## src/rtl/tvf_word_unpacker.sv

```systemverilog
// tvf_word_unpacker: splits packed SRAM words into t/v/f groups streamed over valid/ready
module tvf_word_unpacker #(
  parameter int V_E_F_BIT = 8,
  parameter int T_PER_WORD = 4,
  parameter int MAX_T_LOG = 10,
  localparam int GROUP_W = 2 + 2 * (V_E_F_BIT - 1),
  localparam int SRAM_WORD = GROUP_W * T_PER_WORD
) (
  input  logic                 clk,
  input  logic                 rst,
  input  logic                 i_start,
  input  logic [MAX_T_LOG-1:0] i_t_size,
  output logic                 o_sram_request,
  input  logic [SRAM_WORD-1:0] i_request_data,
  output logic                 o_valid,
  input  logic                 i_ready,
  output logic [1:0]           o_t,
  output logic [V_E_F_BIT-1:0] o_v,
  output logic [V_E_F_BIT-1:0] o_f,
  output logic                 o_last,
  output logic                 o_busy,
  output logic                 o_done
);
  localparam int BD = 2 * T_PER_WORD;
  localparam int CW = $clog2(BD + 1);
  localparam logic [0:0] IDLE = 1'b0;
  localparam logic [0:0] RUN = 1'b1;
  logic [0:0] state;
  logic [GROUP_W-1:0] buff [BD];
  logic [GROUP_W-1:0] nbuf [BD];
  logic [CW-1:0] buf_cnt, cnt_pop;
  logic [MAX_T_LOG-1:0] groups_left, words_left;
  logic [MAX_T_LOG:0] words_tot;
  logic arrive, pop, last_pop, want_req, start_ok;
  assign o_busy = state == RUN;
  assign o_valid = o_busy && buf_cnt != '0;
  assign o_last = o_valid && groups_left == MAX_T_LOG'(1);
  assign o_t = buff[0][GROUP_W-1 -: 2];
  assign o_v = {1'b0, buff[0][2*(V_E_F_BIT-1)-1 -: V_E_F_BIT-1]};
  assign o_f = {1'b0, buff[0][V_E_F_BIT-2:0]};
  assign pop = o_valid && i_ready;
  assign last_pop = pop && groups_left == MAX_T_LOG'(1);
  assign cnt_pop = buf_cnt - CW'(pop);
  assign start_ok = state == IDLE && i_start && i_t_size != '0;
  assign words_tot = ({1'b0, i_t_size} + (MAX_T_LOG+1)'(T_PER_WORD - 1)) / (MAX_T_LOG+1)'(T_PER_WORD);
  // a request occupies two cycles (request, then data on the bus); only one at a time
  assign want_req = o_busy && words_left != '0 && !o_sram_request && !arrive && cnt_pop <= CW'(T_PER_WORD);
  always_comb begin
    for (int i = 0; i < BD - 1; i++) nbuf[i] = pop ? buff[i+1] : buff[i];
    nbuf[BD-1] = pop ? '0 : buff[BD-1];
    for (int i = 0; i < BD; i++)
      for (int k = 0; k < T_PER_WORD; k++)
        if (arrive && i == int'(cnt_pop) + k) nbuf[i] = i_request_data[SRAM_WORD-1-k*GROUP_W -: GROUP_W];
  end
  always_ff @(posedge clk) begin
    if (rst || last_pop) begin
      state <= IDLE;
      for (int i = 0; i < BD; i++) buff[i] <= '0;
      buf_cnt <= '0;
      groups_left <= '0;
      words_left <= '0;
      o_sram_request <= 1'b0;
      arrive <= 1'b0;
      o_done <= !rst;
    end else begin
      o_done <= state == IDLE && i_start && i_t_size == '0;
      arrive <= o_sram_request;
      if (state == IDLE) begin
        state <= start_ok ? RUN : IDLE;
        groups_left <= i_t_size;
        words_left <= MAX_T_LOG'(words_tot - 1'b1);
        o_sram_request <= start_ok;
      end else begin
        buff <= nbuf;
        buf_cnt <= cnt_pop + (arrive ? CW'(T_PER_WORD) : CW'(0));
        groups_left <= groups_left - MAX_T_LOG'(pop);
        words_left <= words_left - MAX_T_LOG'(want_req);
        o_sram_request <= want_req;
      end
    end
  end
endmodule
```

## config.mk

```make
export PLATFORM = ihp-sg13g2
export DESIGN_NAME = tvf_word_unpacker
export DESIGN_NICKNAME = d
export VERILOG_FILES = /design/src/rtl/tvf_word_unpacker.sv
export SDC_FILE = /design/constraint.sdc
export NUM_CORES = 1
export LEC_CHECK = 0
export BUFFER_PORTS_ARGS = -buffer_cell sg13g2_buf_2
export CORE_UTILIZATION = 50
export CTS_CLUSTER_SIZE = 8
export DETAILED_ROUTE_END_ITERATION = 8
export PLACE_DENSITY_LB_ADDON = 0.25
export REMOVE_ABC_BUFFERS = 1
export SLEW_MARGIN = 20
export SYNTH_ARGS = -nofsm -noshare
export SYNTH_HDL_FRONTEND = slang
export SYNTH_SLANG_ARGS = --single-unit
```

## constraint.sdc

```tcl
create_clock -name clk -period 1.8 [get_ports clk]
set_input_delay 0.18 -clock clk [delete_from_list [all_inputs] [get_ports clk]]
set_output_delay 0.18 -clock clk [all_outputs]
set_load 0.05 [all_outputs]
```

## Yosys cells after proc, flatten, opt, wreduce, memory -nomap -nowiden

Index checks and enable logic that the tools add are counted.

| operators by class | value |
|---|---|
| add/sub/neg operators | 9 |
| eq/ne operators | 29 |
| muxes and demuxes | 47 |
| multiply operators | 0 |
| shift-type cells | 0 |
| reduce and logical (&&, ||, !) cells | 71 |
| bitwise gates (word level) | 1 |
| $lt $le $gt $ge | 1 |
| div/mod/pow operators | 0 |

Operators with widths:

| cell | number |
|---|---|
| two-way mux 16 bit | 40 |
| equality test 4 x 32 -> 1 bit (first input constant) | 9 |
| equality test 3 x 32 -> 1 bit (first input constant) | 6 |
| logical NOT 32 bit | 4 |
| equality test 2 x 32 -> 1 bit (first input constant) | 3 |
| logical AND 1 bit | 43 |
| nonzero test 5 bit | 8 |
| two-way mux 10 bit | 2 |
| nonzero test 10 bit | 2 |
| subtractor 10 x 1 -> 10 bit | 2 |
| equality test 4 bit (first input constant) | 4 |
| AND reduction 2 bit | 8 |
| equality test 3 x 5 -> 1 bit (first input constant) | 3 |
| adder 10 x 2 -> 11 bit (second input constant) | 1 |
| adder 4 x 2 -> 5 bit (second input constant) | 2 |
| equality test 10 x 1 -> 1 bit (second input constant) | 1 |
| logical NOT 10 bit | 1 |
| subtractor 9 x 1 -> 10 bit (second input constant) | 1 |
| equality test 3 x 4 -> 1 bit (first input constant) | 2 |
| adder 4 x 1 -> 5 bit (second input constant) | 1 |
| adder 4 x 3 -> 4 bit | 1 |
| equality test 2 x 4 -> 1 bit (first input constant) | 1 |
| <= comparator 4 x 3 -> 1 bit (second input constant) | 1 |
| two-way mux 1 bit | 4 |
| other kinds (6) | 8 |

| storage, ports and cells | value |
|---|---|
| ROM bits | 0 |
| bits in latches | 0 |
| output and inout bits | 23 |
| bits in writable memories | 0 |
| bits of input ports | 78 |
| memories kept | 0 |
| bits in registers | 156 |

## Depth between registers and ports, before layout

Gate-level depths: netlist (run 1).

| logic depth | value |
|---|---|
| depth after elaboration | 10 |
| depth in mapped cells | 12 |
| depth with buffers taken out | 6 |

## Worst setup path after synthesis (run 1)

Ideal clock, no wire load.

| path | value |
|---|---|
| path type | register -> register |
| from | reg state, in the netlist o_busy |
| to | reg buff[30] (netlist bit) |
| arrival | 1.536 ns |
| buffers on the path | 5 |
| path slack | 0.147 ns |
| required time | 1.683 ns |
| cell stages (with the launch flop) | 12 |
| period minus slack after synthesis | 1.653 ns |
| cell sequence | dfrbpq_1 > buf_2 > and2_1 > buf_2 > buf_4 > a21oi_1 > o21ai_1 > nand4_1 > buf_1 > buf_4 > nor4_1 > a21o_1 |

| between the ends | value |
|---|---|
| longest elaborated chain between the ends | 9 |
| elaborated cells between the ends (all ways) | 22 |
| those cells by class | add/sub: 4; eq/ne: 4; mux: 4; reduce/logical: 10 |

RTL lines:

| what | RTL line | RTL |
|---|---|---|
| start, declared | 28 | `logic [0:0] state;` |
| start signal, assigned | 69 | `state <= start_ok ? RUN : IDLE;` |
| logical AND 1 bit | 36 | `assign o_valid = o_busy && buf_cnt != '0;` |
| logical AND 1 bit | 41 | `assign pop = o_valid && i_ready;` |
| subtractor 4 x 1 -> 4 bit | 43 | `assign cnt_pop = buf_cnt - CW'(pop);` |
| adder 4 x 1 -> 5 bit / equality test 4 bit (equally long branches) | 53 | `if (arrive && i == int'(cnt_pop) + k) nbuf[i] = i_request_data[SRAM_WORD-1-k*GROUP_W -: GROUP_W];` |
| equality test 4 x 32 -> 1 bit / logical AND 1 bit (equally long branches) | 53 |  |
| logical AND 1 bit / two-way mux 16 bit (equally long branches) | 53 |  |
| two-way mux 16 bit (3 in a row) | 53 |  |
| end signal, assigned | 74 | `buff <= nbuf;` |
| end, declared | 29 | `logic [GROUP_W-1:0] buff [BD];` |

Several ways; a longest one is shown, not always the timed one.
A chain may end at the register's enable or synchronous reset.

## Worst setup path in the final report (run 1)

| path | value |
|---|---|
| from | reg buf_cnt[3] |
| to | reg buff[85] (netlist bit) |

| between the ends | value |
|---|---|
| longest elaborated chain between the ends | 10 |
| elaborated cells between the ends (all ways) | 23 |
| those cells by class | add/sub: 4; eq/ne: 4; mux: 4; reduce/logical: 11 |

RTL lines:

| what | RTL line | RTL |
|---|---|---|
| start, declared | 31 | `logic [CW-1:0] buf_cnt, cnt_pop;` |
| start signal, assigned | 75 | `buf_cnt <= cnt_pop + (arrive ? CW'(T_PER_WORD) : CW'(0));` |
| nonzero test 4 bit | 36 |  |
| logical AND 1 bit | 36 |  |
| logical AND 1 bit | 41 |  |
| subtractor 4 x 1 -> 4 bit | 43 |  |
| adder 4 x 1 -> 5 bit / equality test 3 x 4 -> 1 bit (equally long branches) | 53 |  |
| equality test 3 x 32 -> 1 bit / logical AND 1 bit (equally long branches) | 53 |  |
| logical AND 1 bit / two-way mux 16 bit (equally long branches) | 53 |  |
| two-way mux 16 bit (3 in a row) | 53 |  |

Several ways; a longest one is shown, not always the timed one.

==> results of run 1 <==
## layer usage
metal	GRT usage (%)	wire, um	vias up
Metal5	0	499	-
Metal4	1.34	6420	68
Metal3	23.0	28200	904
Metal2	32.1	26700	6159
Metal1	-	-	6363
## tightest hold or removal path: stages
cell and delay (ps):
buf_2 70, o21ai_1 80, nor2_1 30
## cells by family after synthesis
logic type | after synthesis | synth area share [%]
AOI/OAI and AO/OA | 496 | 23.4
xor gates and xnor gates | 22 | 1.49
buffers and inverters | 299 | 10.3
DFF | 156 | 35.6
muxes | 69 | 5.83
other | 2 | 0.0676
and+or+nand+nor | 562 | 23.3
## power by group through the flow
stage | combinational, mW | clock (mW) | sequential [mW]
3_5_place_dp | 0.782 | 0 | 4.88
6_report | 0.817 | 3.90 | 4.84
2_1_floorplan | 0.382 | 0 | 4.91
3_3_place_gp | 0.774 | 0 | 4.88
4_1_cts | 0.791 | 3.91 | 4.84
5_1_grt | 0.891 | 4.08 | 4.85
## cell usage after synthesis
library cell	n
nand2b_1	12
and2_1	7
nor4_1	31
or3_1	16
buf_2	48
buf_4	12
nand3b_1	3
tiehi	1
a21oi_1	142
nor2b_1	25
and3_1	4
nor4_2	3
nor2_1	129
a21o_1	55
nand3_1	47
nor3_2	1
nor3_1	119
buf_1	146
a21oi_2	2
nand2_2	10
and4_1	2
o21ai_1	193
a22oi_1	68
nand4_1	39
buf_8	2
xnor2_1	13
or2_1	22
dfrbpq_1	156
nand2_1	91
tielo	1
a221oi_1	36
inv_1	91
xor2_1	9
mux2_1	69
or4_1	1
## sequential cells by signal, summed over array words and instances (netlist names)
name	count
words_left	10
o_f	7
o_sram_request	1
buff	112
arrive	1
o_busy	1
o_done	1
o_t	2
o_v	7
buf_cnt	4
groups_left	10
## layout make-up
cell class / instances / share of cell area [%]
inverter: 91 / 1.93
sequential: 156 / 29.7
multi-input combinational: 1149 / 45.2
timing repair buffer: 378 / 12.8
clock buffer: 49 / 5.85
clock inverter: 4 / 0.0846
tie: 158 / 4.46
## metrics by stage
step | setup TNS [ps] | power, mW | worst slack, ps | util (%)
2_1_floorplan | -292990 | 5.29 | -2490 | -
3_3_place_gp | -531 | 5.66 | -91.2 | 56.9
3_5_place_dp | -1130 | 5.67 | -123 | 56.9
4_1_cts | 0 | 9.55 | 29.0 | 60.7
5_1_grt | -23.2 | 9.82 | -13.2 | 60.9
6_report | 0 | 9.56 | 57.1 | 60.9
## timing repair
| item | CTS | global route |
|---|---|---|
| hold endpoints to repair | 2 | 0 |
| setup buffers | 2 | 5 |
| setup endpoints to repair | 27 | 94 |
| pin swaps | 2 | 3 |
| gates resized for setup | 3 | 22 |
| hold buffers | 2 | 0 |
## path summary, 6_finish.rpt
path                            cells past startpoint  slack (ps)                     from                   endpoint
worst max-delay path                               10          60  buf_cnt[3]$_SDFFE_PP0P_      buff[85]$_SDFFE_PP0P_
worst min-delay path                                3          20              i_t_size[0]  groups_left[0]$_SDFF_PP0_
worst max register to register                     10          60  buf_cnt[3]$_SDFFE_PP0P_      buff[85]$_SDFFE_PP0P_
worst min register to register                      2         280   buff[101]$_SDFFE_PP0P_     buff[101]$_SDFFE_PP0P_
==> metrics.md, run 1 <==
| Metric | Value |
|---|---|
| Crit path cell chain | `buf_2 -> nand2b_2 -> nor2_1 -> and4_2 -> a221oi_1 -> buf_1 -> buf_1 -> buf_2 -> buf_1 -> a221oi_1` |
| CP bufs+invs | `5` |
| Register area share after synthesis | `35.6%` |
| Filler cell count | `2,329` |
| Worst setup SP type | `flop` |
| Area Overhead vs Synth | `19.9%` |
| DRT antenna net count | `0` |
| Most used cell, CP | `buf_1` |
| Total congestion overflow | `0` |
| Post-synth top area cell | `dfrbpq_1` |
| Drt first-iter violations | `1,507` |
| F_max | `574 MHz` |
| Residual DRC | `0` |
| Finished Layout Cells | `1,985` |
| DRT Pass-1 Iters | `6` |
| Die area | `58,600 um^2` |
| Layout Skew | `5.66 ps` |
| Wire per inst | `31.2 um` |
| Psw | `1.84 mW` |
| Max-fanout violation count | `1` |
| Final HPWL DP | `47,600 um` |
| Power per cell area | `372 nW/um^2` |
| Slew Viols, Final | `0` |
| Combinational power share | `8.5%` |
| Via density | `6.80` |
| Worst relative slew slack | `79.9%` |
| Crit path capture type | `flop` |
| Core ar. | `42,200 um^2` |
| CP max stage delay | `250 ps` |
| Top delay family on crit path | `buffers and inverters` |
| Post-DP Area | `24,000 um^2` |
| Seq. cell area | `7640 um^2` |
| Buffers added on ports | `98` |
| Max Cap Viol | `0` |
| Failing checks | `fanout limit` |
| Internal | `7.71 mW` |
| Placer Congestion | `0.553` |
| Yosys Warn Count | `1` |
| N_diodes | `0` |
| Switching part of the total power | `19.3%` |
| Status | `finished, violations left` |
| Cell area after layout | `25,700 um^2` |
| Die width | `242 um` |
| Final Hold Fails | `0` |
| Initial core utilization | `50.8%` |
| Die Y | `242 um` |
| Htree depth | `5` |
| Post-Syn Area per Cell | `13.4 um^2` |
| Final setup viols | `0` |
| Nets | `2,061` |
| Area of the multi-input gates | `11,600 um^2` |
| Worst EP arrival | `1960 ps` |
| Synthesized area | `21,500 um^2` |
| IO Pins | `101` |
| Initial antenna violation count | `0` |
| Tot GR Track Use | `13.9%` |
| Worst skew pair latency | `380 ps` |
| Area contributors post-synth | `dfrbpq_1, o21ai_1, a21oi_1` |
| Maximum VDD drop | `0.0139 V` |
| Clock Sink Count | `156` |
| First-pass GRT wire length | `93,400 um` |
| Vias in the first global route | `13,000` |
| Placed insts | `1,923` |
| Clock buffer depth | `3` |
| CTS Root Cell | `buf_8` |
| Critical path class | `reg2reg` |
| Commonest non-fill, non-tap cells in the layout | `o21ai_1, buf_1, buf_2` |
| WL final | `61,900 um` |
| Most common cell after layout, fill and taps aside | `o21ai_1` |
| Clk pin slew, worst setup/hold paths | `30 ps` |
| Leakage | `1160 nW` |
| Final worst path period share | `96.8%` |
| WP data required | `2020 ps` |
| Row cnt | `54` |
| Slowest CP cell | `dfrbpq_1` |
| N_taps | `0` |
| Worst Hold Class | `in2reg` |
| CTS tree | `built` |
| WHS | `23.4 ps` |
| Slew of the pin with the lowest slew margin | `503 ps` |
| Share of layout cells above drive strength 1 | `13.1%` |
| Post-synthesis cell type count | `35` |
| Reg power frac | `50.7%` |
| RSZ-0062 raised after global routing | `yes` |
| Tmin final | `1740 ps` |
| Post-synthesis register bit count | `156` |
| CTS Buf Count | `49` |
| Largest net degree at the start of global routing | `17` |
| Post-synth top area share | `35.6%` |
| Max FO, Critical Path | `8` |
| Clock Power Share | `40.8%` |
| Via Count | `13,500` |
| Post-Synthesis Cells | `1,606` |
Note: power is estimated with default switching activity, not from simulation.
==> run 2, diff against run 1 <==
--- a/config.mk
+++ b/config.mk
@@ -5,11 +5,12 @@
 export SDC_FILE = /design/constraint.sdc
 export NUM_CORES = 1
 export LEC_CHECK = 0
-export BUFFER_PORTS_ARGS = -buffer_cell sg13g2_buf_2
+export BUFFER_PORTS_ARGS = -buffer_cell sg13g2_buf_4
 export CORE_UTILIZATION = 50
 export CTS_CLUSTER_SIZE = 8
 export DETAILED_ROUTE_END_ITERATION = 8
 export PLACE_DENSITY_LB_ADDON = 0.25
+export RECOVER_POWER = 100
 export REMOVE_ABC_BUFFERS = 1
 export SLEW_MARGIN = 20
 export SYNTH_ARGS = -nofsm -noshare
==> run 2 against run 1 <==
  * The run still ends with fanout limit unresolved
  * Worst setup slack got worse by 9.8 ps
  * First-iteration DRC count fell by 28%
  * Clock skew rose by 5.7 ps
  * Core utilization rose by 1.2 points
  * Combinational power rose by 5.5%
  * Via count fell by 1.4%
  * Worst hold slack got worse by 5.8 ps
  * Sequential share of layout area fell by 0.57 points
  * Final cell count barely moved
  * Critical endpoint is now buff[83]$_SDFFE_PP0P_
==> metrics.md, run 2 (same netlist as run 1, synthesis figures left out) <==
| Metric | Value |
|---|---|
| Die width | `242 um (unchanged)` |
| Tot GR Track Use | `13.8% (-0.026 points)` |
| CTS Root Cell | `buf_8` |
| Worst skew pair latency | `380 ps (about the same)` |
| Final setup viols | `0 (unchanged)` |
| Slowest CP cell | `nor4_1` |
| CP bufs+invs | `4 (-1)` |
| Clock buffer depth | `3 (unchanged)` |
| Max reg flops | `112 (unchanged)` |
| Final Hold Fails | `0 (unchanged)` |
| Die Y | `242 um (unchanged)` |
| Final core occ | `62.1% (+1.2 points)` |
| RSZ-0062 raised after global routing | `yes` |
| N_diodes | `0 (unchanged)` |
| WL final | `62,000 um (+0.21%)` |
| Htree depth | `5 (unchanged)` |
| Worst EP arrival | `1990 ps (+30 ps)` |
| Layout Skew | `11.3 ps (+5.68 ps)` |
| Residual DRC | `0 (unchanged)` |
| CTS Buf Count | `49 (unchanged)` |
| Total congestion overflow | `0 (unchanged)` |
| CTS tree | `built` |
| Via Count | `13,300 (-1.4%)` |
| WP data required | `2030 ps (about the same)` |
| Top reg by flops | `buff` |
| Most common cell after layout, fill and taps aside | `buf_1` |
| Top delay family on crit path | `simple AND/OR/NAND/NOR gates` |
| Crit path capture type | `flop` |
| Commonest non-fill, non-tap cells in the layout | `buf_1, o21ai_1, tiehi` |
| DRT antenna net count | `0 (unchanged)` |
| Worst setup SP type | `flop` |
| Final setup TNS | `0 ps (unchanged)` |
| Die area | `58,600 um^2 (unchanged)` |
| Core ar. | `42,200 um^2 (unchanged)` |
| Drt first-iter violations | `1,083 (-28%)` |
| Initial core utilization | `50.8% (unchanged)` |
| Vias in the first global route | `12,800 (-1.1%)` |
| Hold Path Sink | `buff[81]$_SDFFE_PP0P_` |
| CP max stage delay | `300 ps (+50 ps)` |
| Biggest registers after layout | `buff: 112 flops, groups_left: 10 flops, words_left: 10 flops` |
| Slew of the pin with the lowest slew margin | `403 ps (-99.8 ps)` |
| Worst Hold Depth | `3 (unchanged)` |
| Clock Sink Count | `156 (unchanged)` |
| Crit path cell chain | `buf_1 -> or2_2 -> nor4_1 -> a21o_1 -> a221oi_1 -> buf_2 -> buf_8 -> buf_1 -> a221oi_1` |
| Share of layout cells above drive strength 1 | `11.8% (-1.4 points)` |
| Status | `finished, violations left` |
| Failing checks | `fanout limit` |
| Clk pin slew, worst setup/hold paths | `30 ps (about the same)` |
| DRT Pass-1 Iters | `5 (-1)` |
| Row cnt | `54 (unchanged)` |
| Max FO, Critical Path | `8 (unchanged)` |
| Cell area after layout | `26,200 um^2 (+2.0%)` |
| FF-to-FF path depth | `9 (-1)` |
| Max-fanout violation count | `1 (unchanged)` |
| Nets | `2,060 (-0.049%)` |
| Post-DP Area | `24,500 um^2 (+2.1%)` |
| Final HPWL DP | `47,200 um (-0.89%)` |
| Critical path class | `reg2reg` |
| Slew Viols, Final | `0 (unchanged)` |
| Power per cell area | `367 nW/um^2 (-1.3%)` |
| Final worst path period share | `97.4% (+0.54 points)` |
| N_taps | `0 (unchanged)` |
| RR Startpoint | `buf_cnt[3]$_SDFFE_PP0P_` |
| Worst hold start | `i_request_data[17]` |
| Initial antenna violation count | `0 (unchanged)` |
| F_max | `571 MHz (-0.56%)` |
| IO Pins | `101 (unchanged)` |
| R2R Setup Slk | `50 ps (about the same)` |
| Placer Congestion | `0.542 (-2.0%)` |
| Max Cap Viol | `0 (unchanged)` |
| Maximum VDD drop | `0.0159 V (+14%)` |
| Total power | `9.62 mW (+0.61%)` |
| Largest net degree at the start of global routing | `17 (unchanged)` |
| Worst relative slew slack | `83.9% (+4.0 points)` |
| Reg2reg end | `buff[83]$_SDFFE_PP0P_` |
| Worst Hold Class | `in2reg` |
| First-pass GRT wire length | `93,200 um (-0.23%)` |
| Wire per inst | `31.3 um (+0.26%)` |
| Buffers added on ports | `98 (unchanged)` |
| Leakage | `1150 nW (-1.0%)` |
| Tmin final | `1750 ps (+9.81 ps)` |
| Area Overhead vs Synth | `22.3%` |
| Via density | `6.71 (-1.3%)` |
run 2: cell types whose count changed in the layout (fill, tap and decap cells not counted), moves of 7 or more:
cell / change
buf_2: -108
buf_4: +72
buf_1: +19
dlygate4sd3_1: +9
buf_8: +7
run 2: worst reg2reg max path: cells and delay by family, from the launching register on:
family / cells / stage delay (ps)
and+or+nand+nor: 2 / 500
DFF: 1 / 230
buffers and inverters: 4 / 460
AOI/OAI and AO/OA: 3 / 420
run 2: area by class of cell:
| type | instances | area, um^2 |
|---|---|---|
| multi-input cells | 1149 | 11600 |
| fillers | 2269 | 16000 |
| tie cells | 158 | 1150 |
| repair buffers | 377 | 3800 |
| clock inverters | 4 | 21.8 |
| clock buffers | 49 | 1500 |
| inverters | 91 | 495 |
| flip-flops and latches | 156 | 7650 |
run 2: through the flow:
step	instances	hold WS, ps	setup slack (ps)
final	1984	17.6	47.3
after global routing	1984	1.95	-12.1
after CTS	1977	0.671	17.9
after detailed placement	1912	278	-200
after global placement	1912	271	-183
after floorplan	1554	236	-2490
run 2: timing repair:
item / in CTS / in global routing
pin swaps: 2 / 4
hold buffers: 8 / 3
gates resized for setup: 3 / 26
endpoints found under the setup margin: 47 / 124
gates cloned: 0 / 0
setup buffers: 4 / 4
endpoints found under the hold margin: 8 / 3
run 2: per-layer routing:
metal / wire length, um / GRT usage, %
Metal3: 27800 / 22.4
Metal5: 243 / 0
Metal4: 6480 / 1.41
Metal2: 27500 / 32.7
run 2: power by group:
part	total, mW	internal, mW	switching (mW)
Clock	3.91	2.64	1.27
Combinational	0.862	0.309	0.553
Sequential	4.85	4.81	0.0373
Total	9.62	7.76	1.86
run 2: how the worst max path moves through the flow:
stage | slack, ps | to | start | depth (start not counted)
2_1_floorplan | -2490 | buff[16]$_SDFFE_PP0P_ | o_busy$_SDFF_PP0_ | 6
5_1_grt | -10 | buff[74]$_SDFFE_PP0P_ | buf_cnt[3]$_SDFFE_PP0P_ | 9
4_1_cts | 20 | o_v[4]$_SDFFE_PP0P_ | o_busy$_SDFF_PP0_ | 8
6_report | 50 | buff[83]$_SDFFE_PP0P_ | buf_cnt[3]$_SDFFE_PP0P_ | 9
3_3_place_gp | -180 | buff[101]$_SDFFE_PP0P_ | buf_cnt[3]$_SDFFE_PP0P_ | 8
3_5_place_dp | -200 | buff[101]$_SDFFE_PP0P_ | buf_cnt[3]$_SDFFE_PP0P_ | 8
==> run 3, diff against run 2 <==
--- a/config.mk
+++ b/config.mk
@@ -5,6 +5,7 @@
 export SDC_FILE = /design/constraint.sdc
 export NUM_CORES = 1
 export LEC_CHECK = 0
+export ABC_AREA = 1
 export BUFFER_PORTS_ARGS = -buffer_cell sg13g2_buf_4
 export CORE_UTILIZATION = 50
 export CTS_CLUSTER_SIZE = 8
==> run 3 against run 2 <==
  * The run ends with fanout limit, setup timing unresolved
  * Non-clock buffer count grew 42
  * Clock power about the same
  * Sequential share of layout area decreased by 1.9 points
  * Die area decreased by 3.2%
==> metrics.md, run 3 <==
| Metric | Value |
|---|---|
| Worst Hold Class | `in2reg` |
| Worst skew pair latency | `380 ps (about the same)` |
| Residual DRC | `0 (unchanged)` |
| Final core occ | `69.2% (+7.0 points)` |
| Die width | `238 um (-1.6%)` |
| Final worst path period share | `107% (+10 points)` |
| Buffers added on ports | `98 (unchanged)` |
| Area contributors post-synth | `dfrbpq_1, a21oi_1, o21ai_1` |
| Synthesized area | `20,700 um^2 (-3.7%)` |
| Row cnt | `53 (-1.9%)` |
| Post-synth top area share | `37.0% (+1.4 points)` |
| Share of layout cells above drive strength 1 | `21.9% (+10 points)` |
| Top reg by flops | `buff` |
| WL final | `58,900 um (-5.1%)` |
| IO Pins | `101 (unchanged)` |
| Register area share after synthesis | `37.0% (+1.4 points)` |
| Slew Viols, Final | `0 (unchanged)` |
| Post-synth top cells | `nand2_1, nor2_1, a21oi_1` |
| Clock buffer depth | `3 (unchanged)` |
| Drt first-iter violations | `1,126 (+4.0%)` |
| Slew of the pin with the lowest slew margin | `233 ps (-170 ps)` |
| Worst setup SP type | `flop` |
| Max FO, Critical Path | `5 (-3)` |
| Max reg flops | `112 (unchanged)` |
| Post-Syn Area per Cell | `12.2 um^2 (-8.6%)` |
| F_max | `517 MHz (-9.4%)` |
| Placer Congestion | `0.513 (-5.3%)` |
| Crit path capture type | `flop` |
| Post-synthesis cell type count | `34 (-2.9%)` |
| Worst EP arrival | `2170 ps (+180 ps)` |
| Htree depth | `5 (unchanged)` |
| Core ar. | `40,600 um^2 (-3.9%)` |
| Die Y | `238 um (-1.6%)` |
| Final Hold Fails | `0 (unchanged)` |
| Via density | `6.27 (-6.5%)` |
| Final setup TNS | `-3280 ps (-3280 ps)` |
| WP data required | `2040 ps (about the same)` |
| Largest net degree at the start of global routing | `17 (unchanged)` |
| DRT Pass-1 Iters | `5 (unchanged)` |
| Max-fanout violation count | `1 (unchanged)` |
| Tmin final | `1930 ps (+182 ps)` |
| Count leader, synth | `nand2_1` |
| Die area | `56,800 um^2 (-3.2%)` |
| Vias in the first global route | `12,400 (-3.2%)` |
| Post-Synthesis Cells | `1,691 (+5.3%)` |
| Power per cell area | `361 nW/um^2 (-1.6%)` |
| Nets | `2,230 (+8.3%)` |
| CTS Root Cell | `buf_8` |
| Max Cap Viol | `0 (unchanged)` |
| First-pass GRT wire length | `84,800 um (-9.0%)` |
| Clock Sink Count | `156 (unchanged)` |
| PnR worst setup slack | `-135 ps (-182 ps)` |
| Total congestion overflow | `0 (unchanged)` |
| Post-synth top area cell | `dfrbpq_1` |
| Top FF cell, synth | `dfrbpq_1` |
| Yosys Warn Count | `1 (unchanged)` |
| Final HPWL DP | `41,600 um (-12%)` |
| N_taps | `0 (unchanged)` |
| DRT antenna net count | `0 (unchanged)` |
| Biggest registers after layout | `buff: 112 flops, groups_left: 10 flops, words_left: 10 flops` |
| Wire per inst | `27.3 um (-13%)` |
| CTS Buf Count | `49 (unchanged)` |
| RSZ-0062 raised after global routing | `yes` |
| Area Overhead vs Synth | `35.9%` |
| Final setup viols | `69 (+69)` |
| Post-Place Worst Slack | `-151 ps (+48.6 ps)` |
| Worst relative slew slack | `90.7% (+6.8 points)` |
| Initial core utilization | `50.9% (+0.10 points)` |
| Via Count | `13,500 (+1.5%)` |
| Most common cell after layout, fill and taps aside | `nand2_1` |
| CTS tree | `built` |
| Maximum VDD drop | `0.0184 V (+16%)` |
| Failing checks | `fanout limit, setup timing` |
| Status | `finished, violations left` |
| N_diodes | `0 (unchanged)` |
| Layout Skew | `9.72 ps (-1.63 ps)` |
| Tot GR Track Use | `12.5% (-1.3 points)` |
| Initial antenna violation count | `0 (unchanged)` |
| Clk pin slew, worst setup/hold paths | `30 ps (about the same)` |
| Post-synthesis register bit count | `156 (unchanged)` |
| Leakage | `1000 nW (-13%)` |
| Commonest non-fill, non-tap cells in the layout | `nand2_1, nor2_1, o21ai_1` |
| Critical path class | `reg2reg` |
[run 3: cell types whose count changed in the layout (fill, tap and decap cells not counted), sizes merged, moves of 50 or more]
| cell | before | now |
|---|---|---|
| nor2 | 129 | 245 |
| mux2 | 69 | 0 |
| a21o | 55 | 0 |
| nor3 | 120 | 70 |
| a21oi | 144 | 237 |
| nand2 | 101 | 271 |
[run 3: worst max-delay path, cell delays in order, from the launching register on]
cell and delay (ps):
dfrbpq_2 220, inv_4 40, nand2_1 50, nand4_1 110, buf_1 110, xnor2_1 100
buf_2 100, nor2_2 100, nand3_1 190, inv_4 50, nor2_2 60, nand2_2 40
nand2_2 120, nand2_2 140, buf_2 120, buf_8 80, o21ai_1 70, a21oi_2 90
[run 3: per-stage QoR]
step	total power, mW	hold WS [ps]	area (um^2)	cells
floorplan	5.61	233	20300	1682
global placement	6.04	287	24100	2037
detailed placement	6.07	302	24100	2037
CTS	9.97	0.202	26000	2113
global route	10.4	-14.8	28100	2154
finish	10.1	15.0	28100	2154
[run 3: routing by layer]
layer / part of all wire [%] / global-route usage, % / up-vias / wire, um
Metal3: 41 / 19.5 / 847 / 24300
Metal2: 49 / 31.5 / 6113 / 28600
Metal4: 9.9 / 0.471 / 14 / 5820
Metal1: - / - / 6530 / -
Metal5: 0.13 / 0 / - / 74
[run 3: path summary, 6_finish.rpt]
kind         cells past startpoint                      from  slack (ps)                   endpoint
max                             17   buf_cnt[2]$_SDFFE_PP0P_        -130      buff[19]$_SDFFE_PP0P_
min                              3               i_t_size[8]          20  groups_left[8]$_SDFF_PP0_
max reg2reg                     17   buf_cnt[2]$_SDFFE_PP0P_        -130      buff[19]$_SDFFE_PP0P_
min reg2reg                      2  words_left[7]$_SDFF_PP0_         300   words_left[7]$_SDFF_PP0_
[run 3: cell type report]
cell class	count	area, um^2
Sequential cell	156	7650
Timing Repair Buffer	419	5670
Fill cell	1983	12500
Clock buffer	49	1500
Multi-Input combinational cell	1244	11300
Clock inverter	4	21.8
Tie cell	158	1150
Inverter	124	757
[run 3: kinds of logic (layout without fill, tap and decap cells)]
kind of cell | after synthesis | count (layout) | share of synthesized area (%)
simple gates | 734 | 734 | 28.6
other cells | 2 | 158 | 0.0703
buf+inv | 289 | 596 | 10.6
flops | 156 | 156 | 37.0
compound gates | 499 | 499 | 22.9
xor+xnor | 11 | 11 | 0.773
[run 3: repair_timing]
| item | in CTS | in global routing |
|---|---|---|
| setup buffers | 20 | 41 |
| hold buffers | 5 | 4 |
| hold endpoints to repair | 4 | 4 |
| gates resized for setup | 41 | 307 |
| pin swaps | 8 | 100 |
| endpoints found under the setup margin | 110 | 137 |
[run 3: power breakdown]
part           switching, mW  total [mW]  internal [mW]
sequential            0.0709        5.01           4.94
combinational          0.734        1.22          0.487
clock                   1.25        3.90           2.64
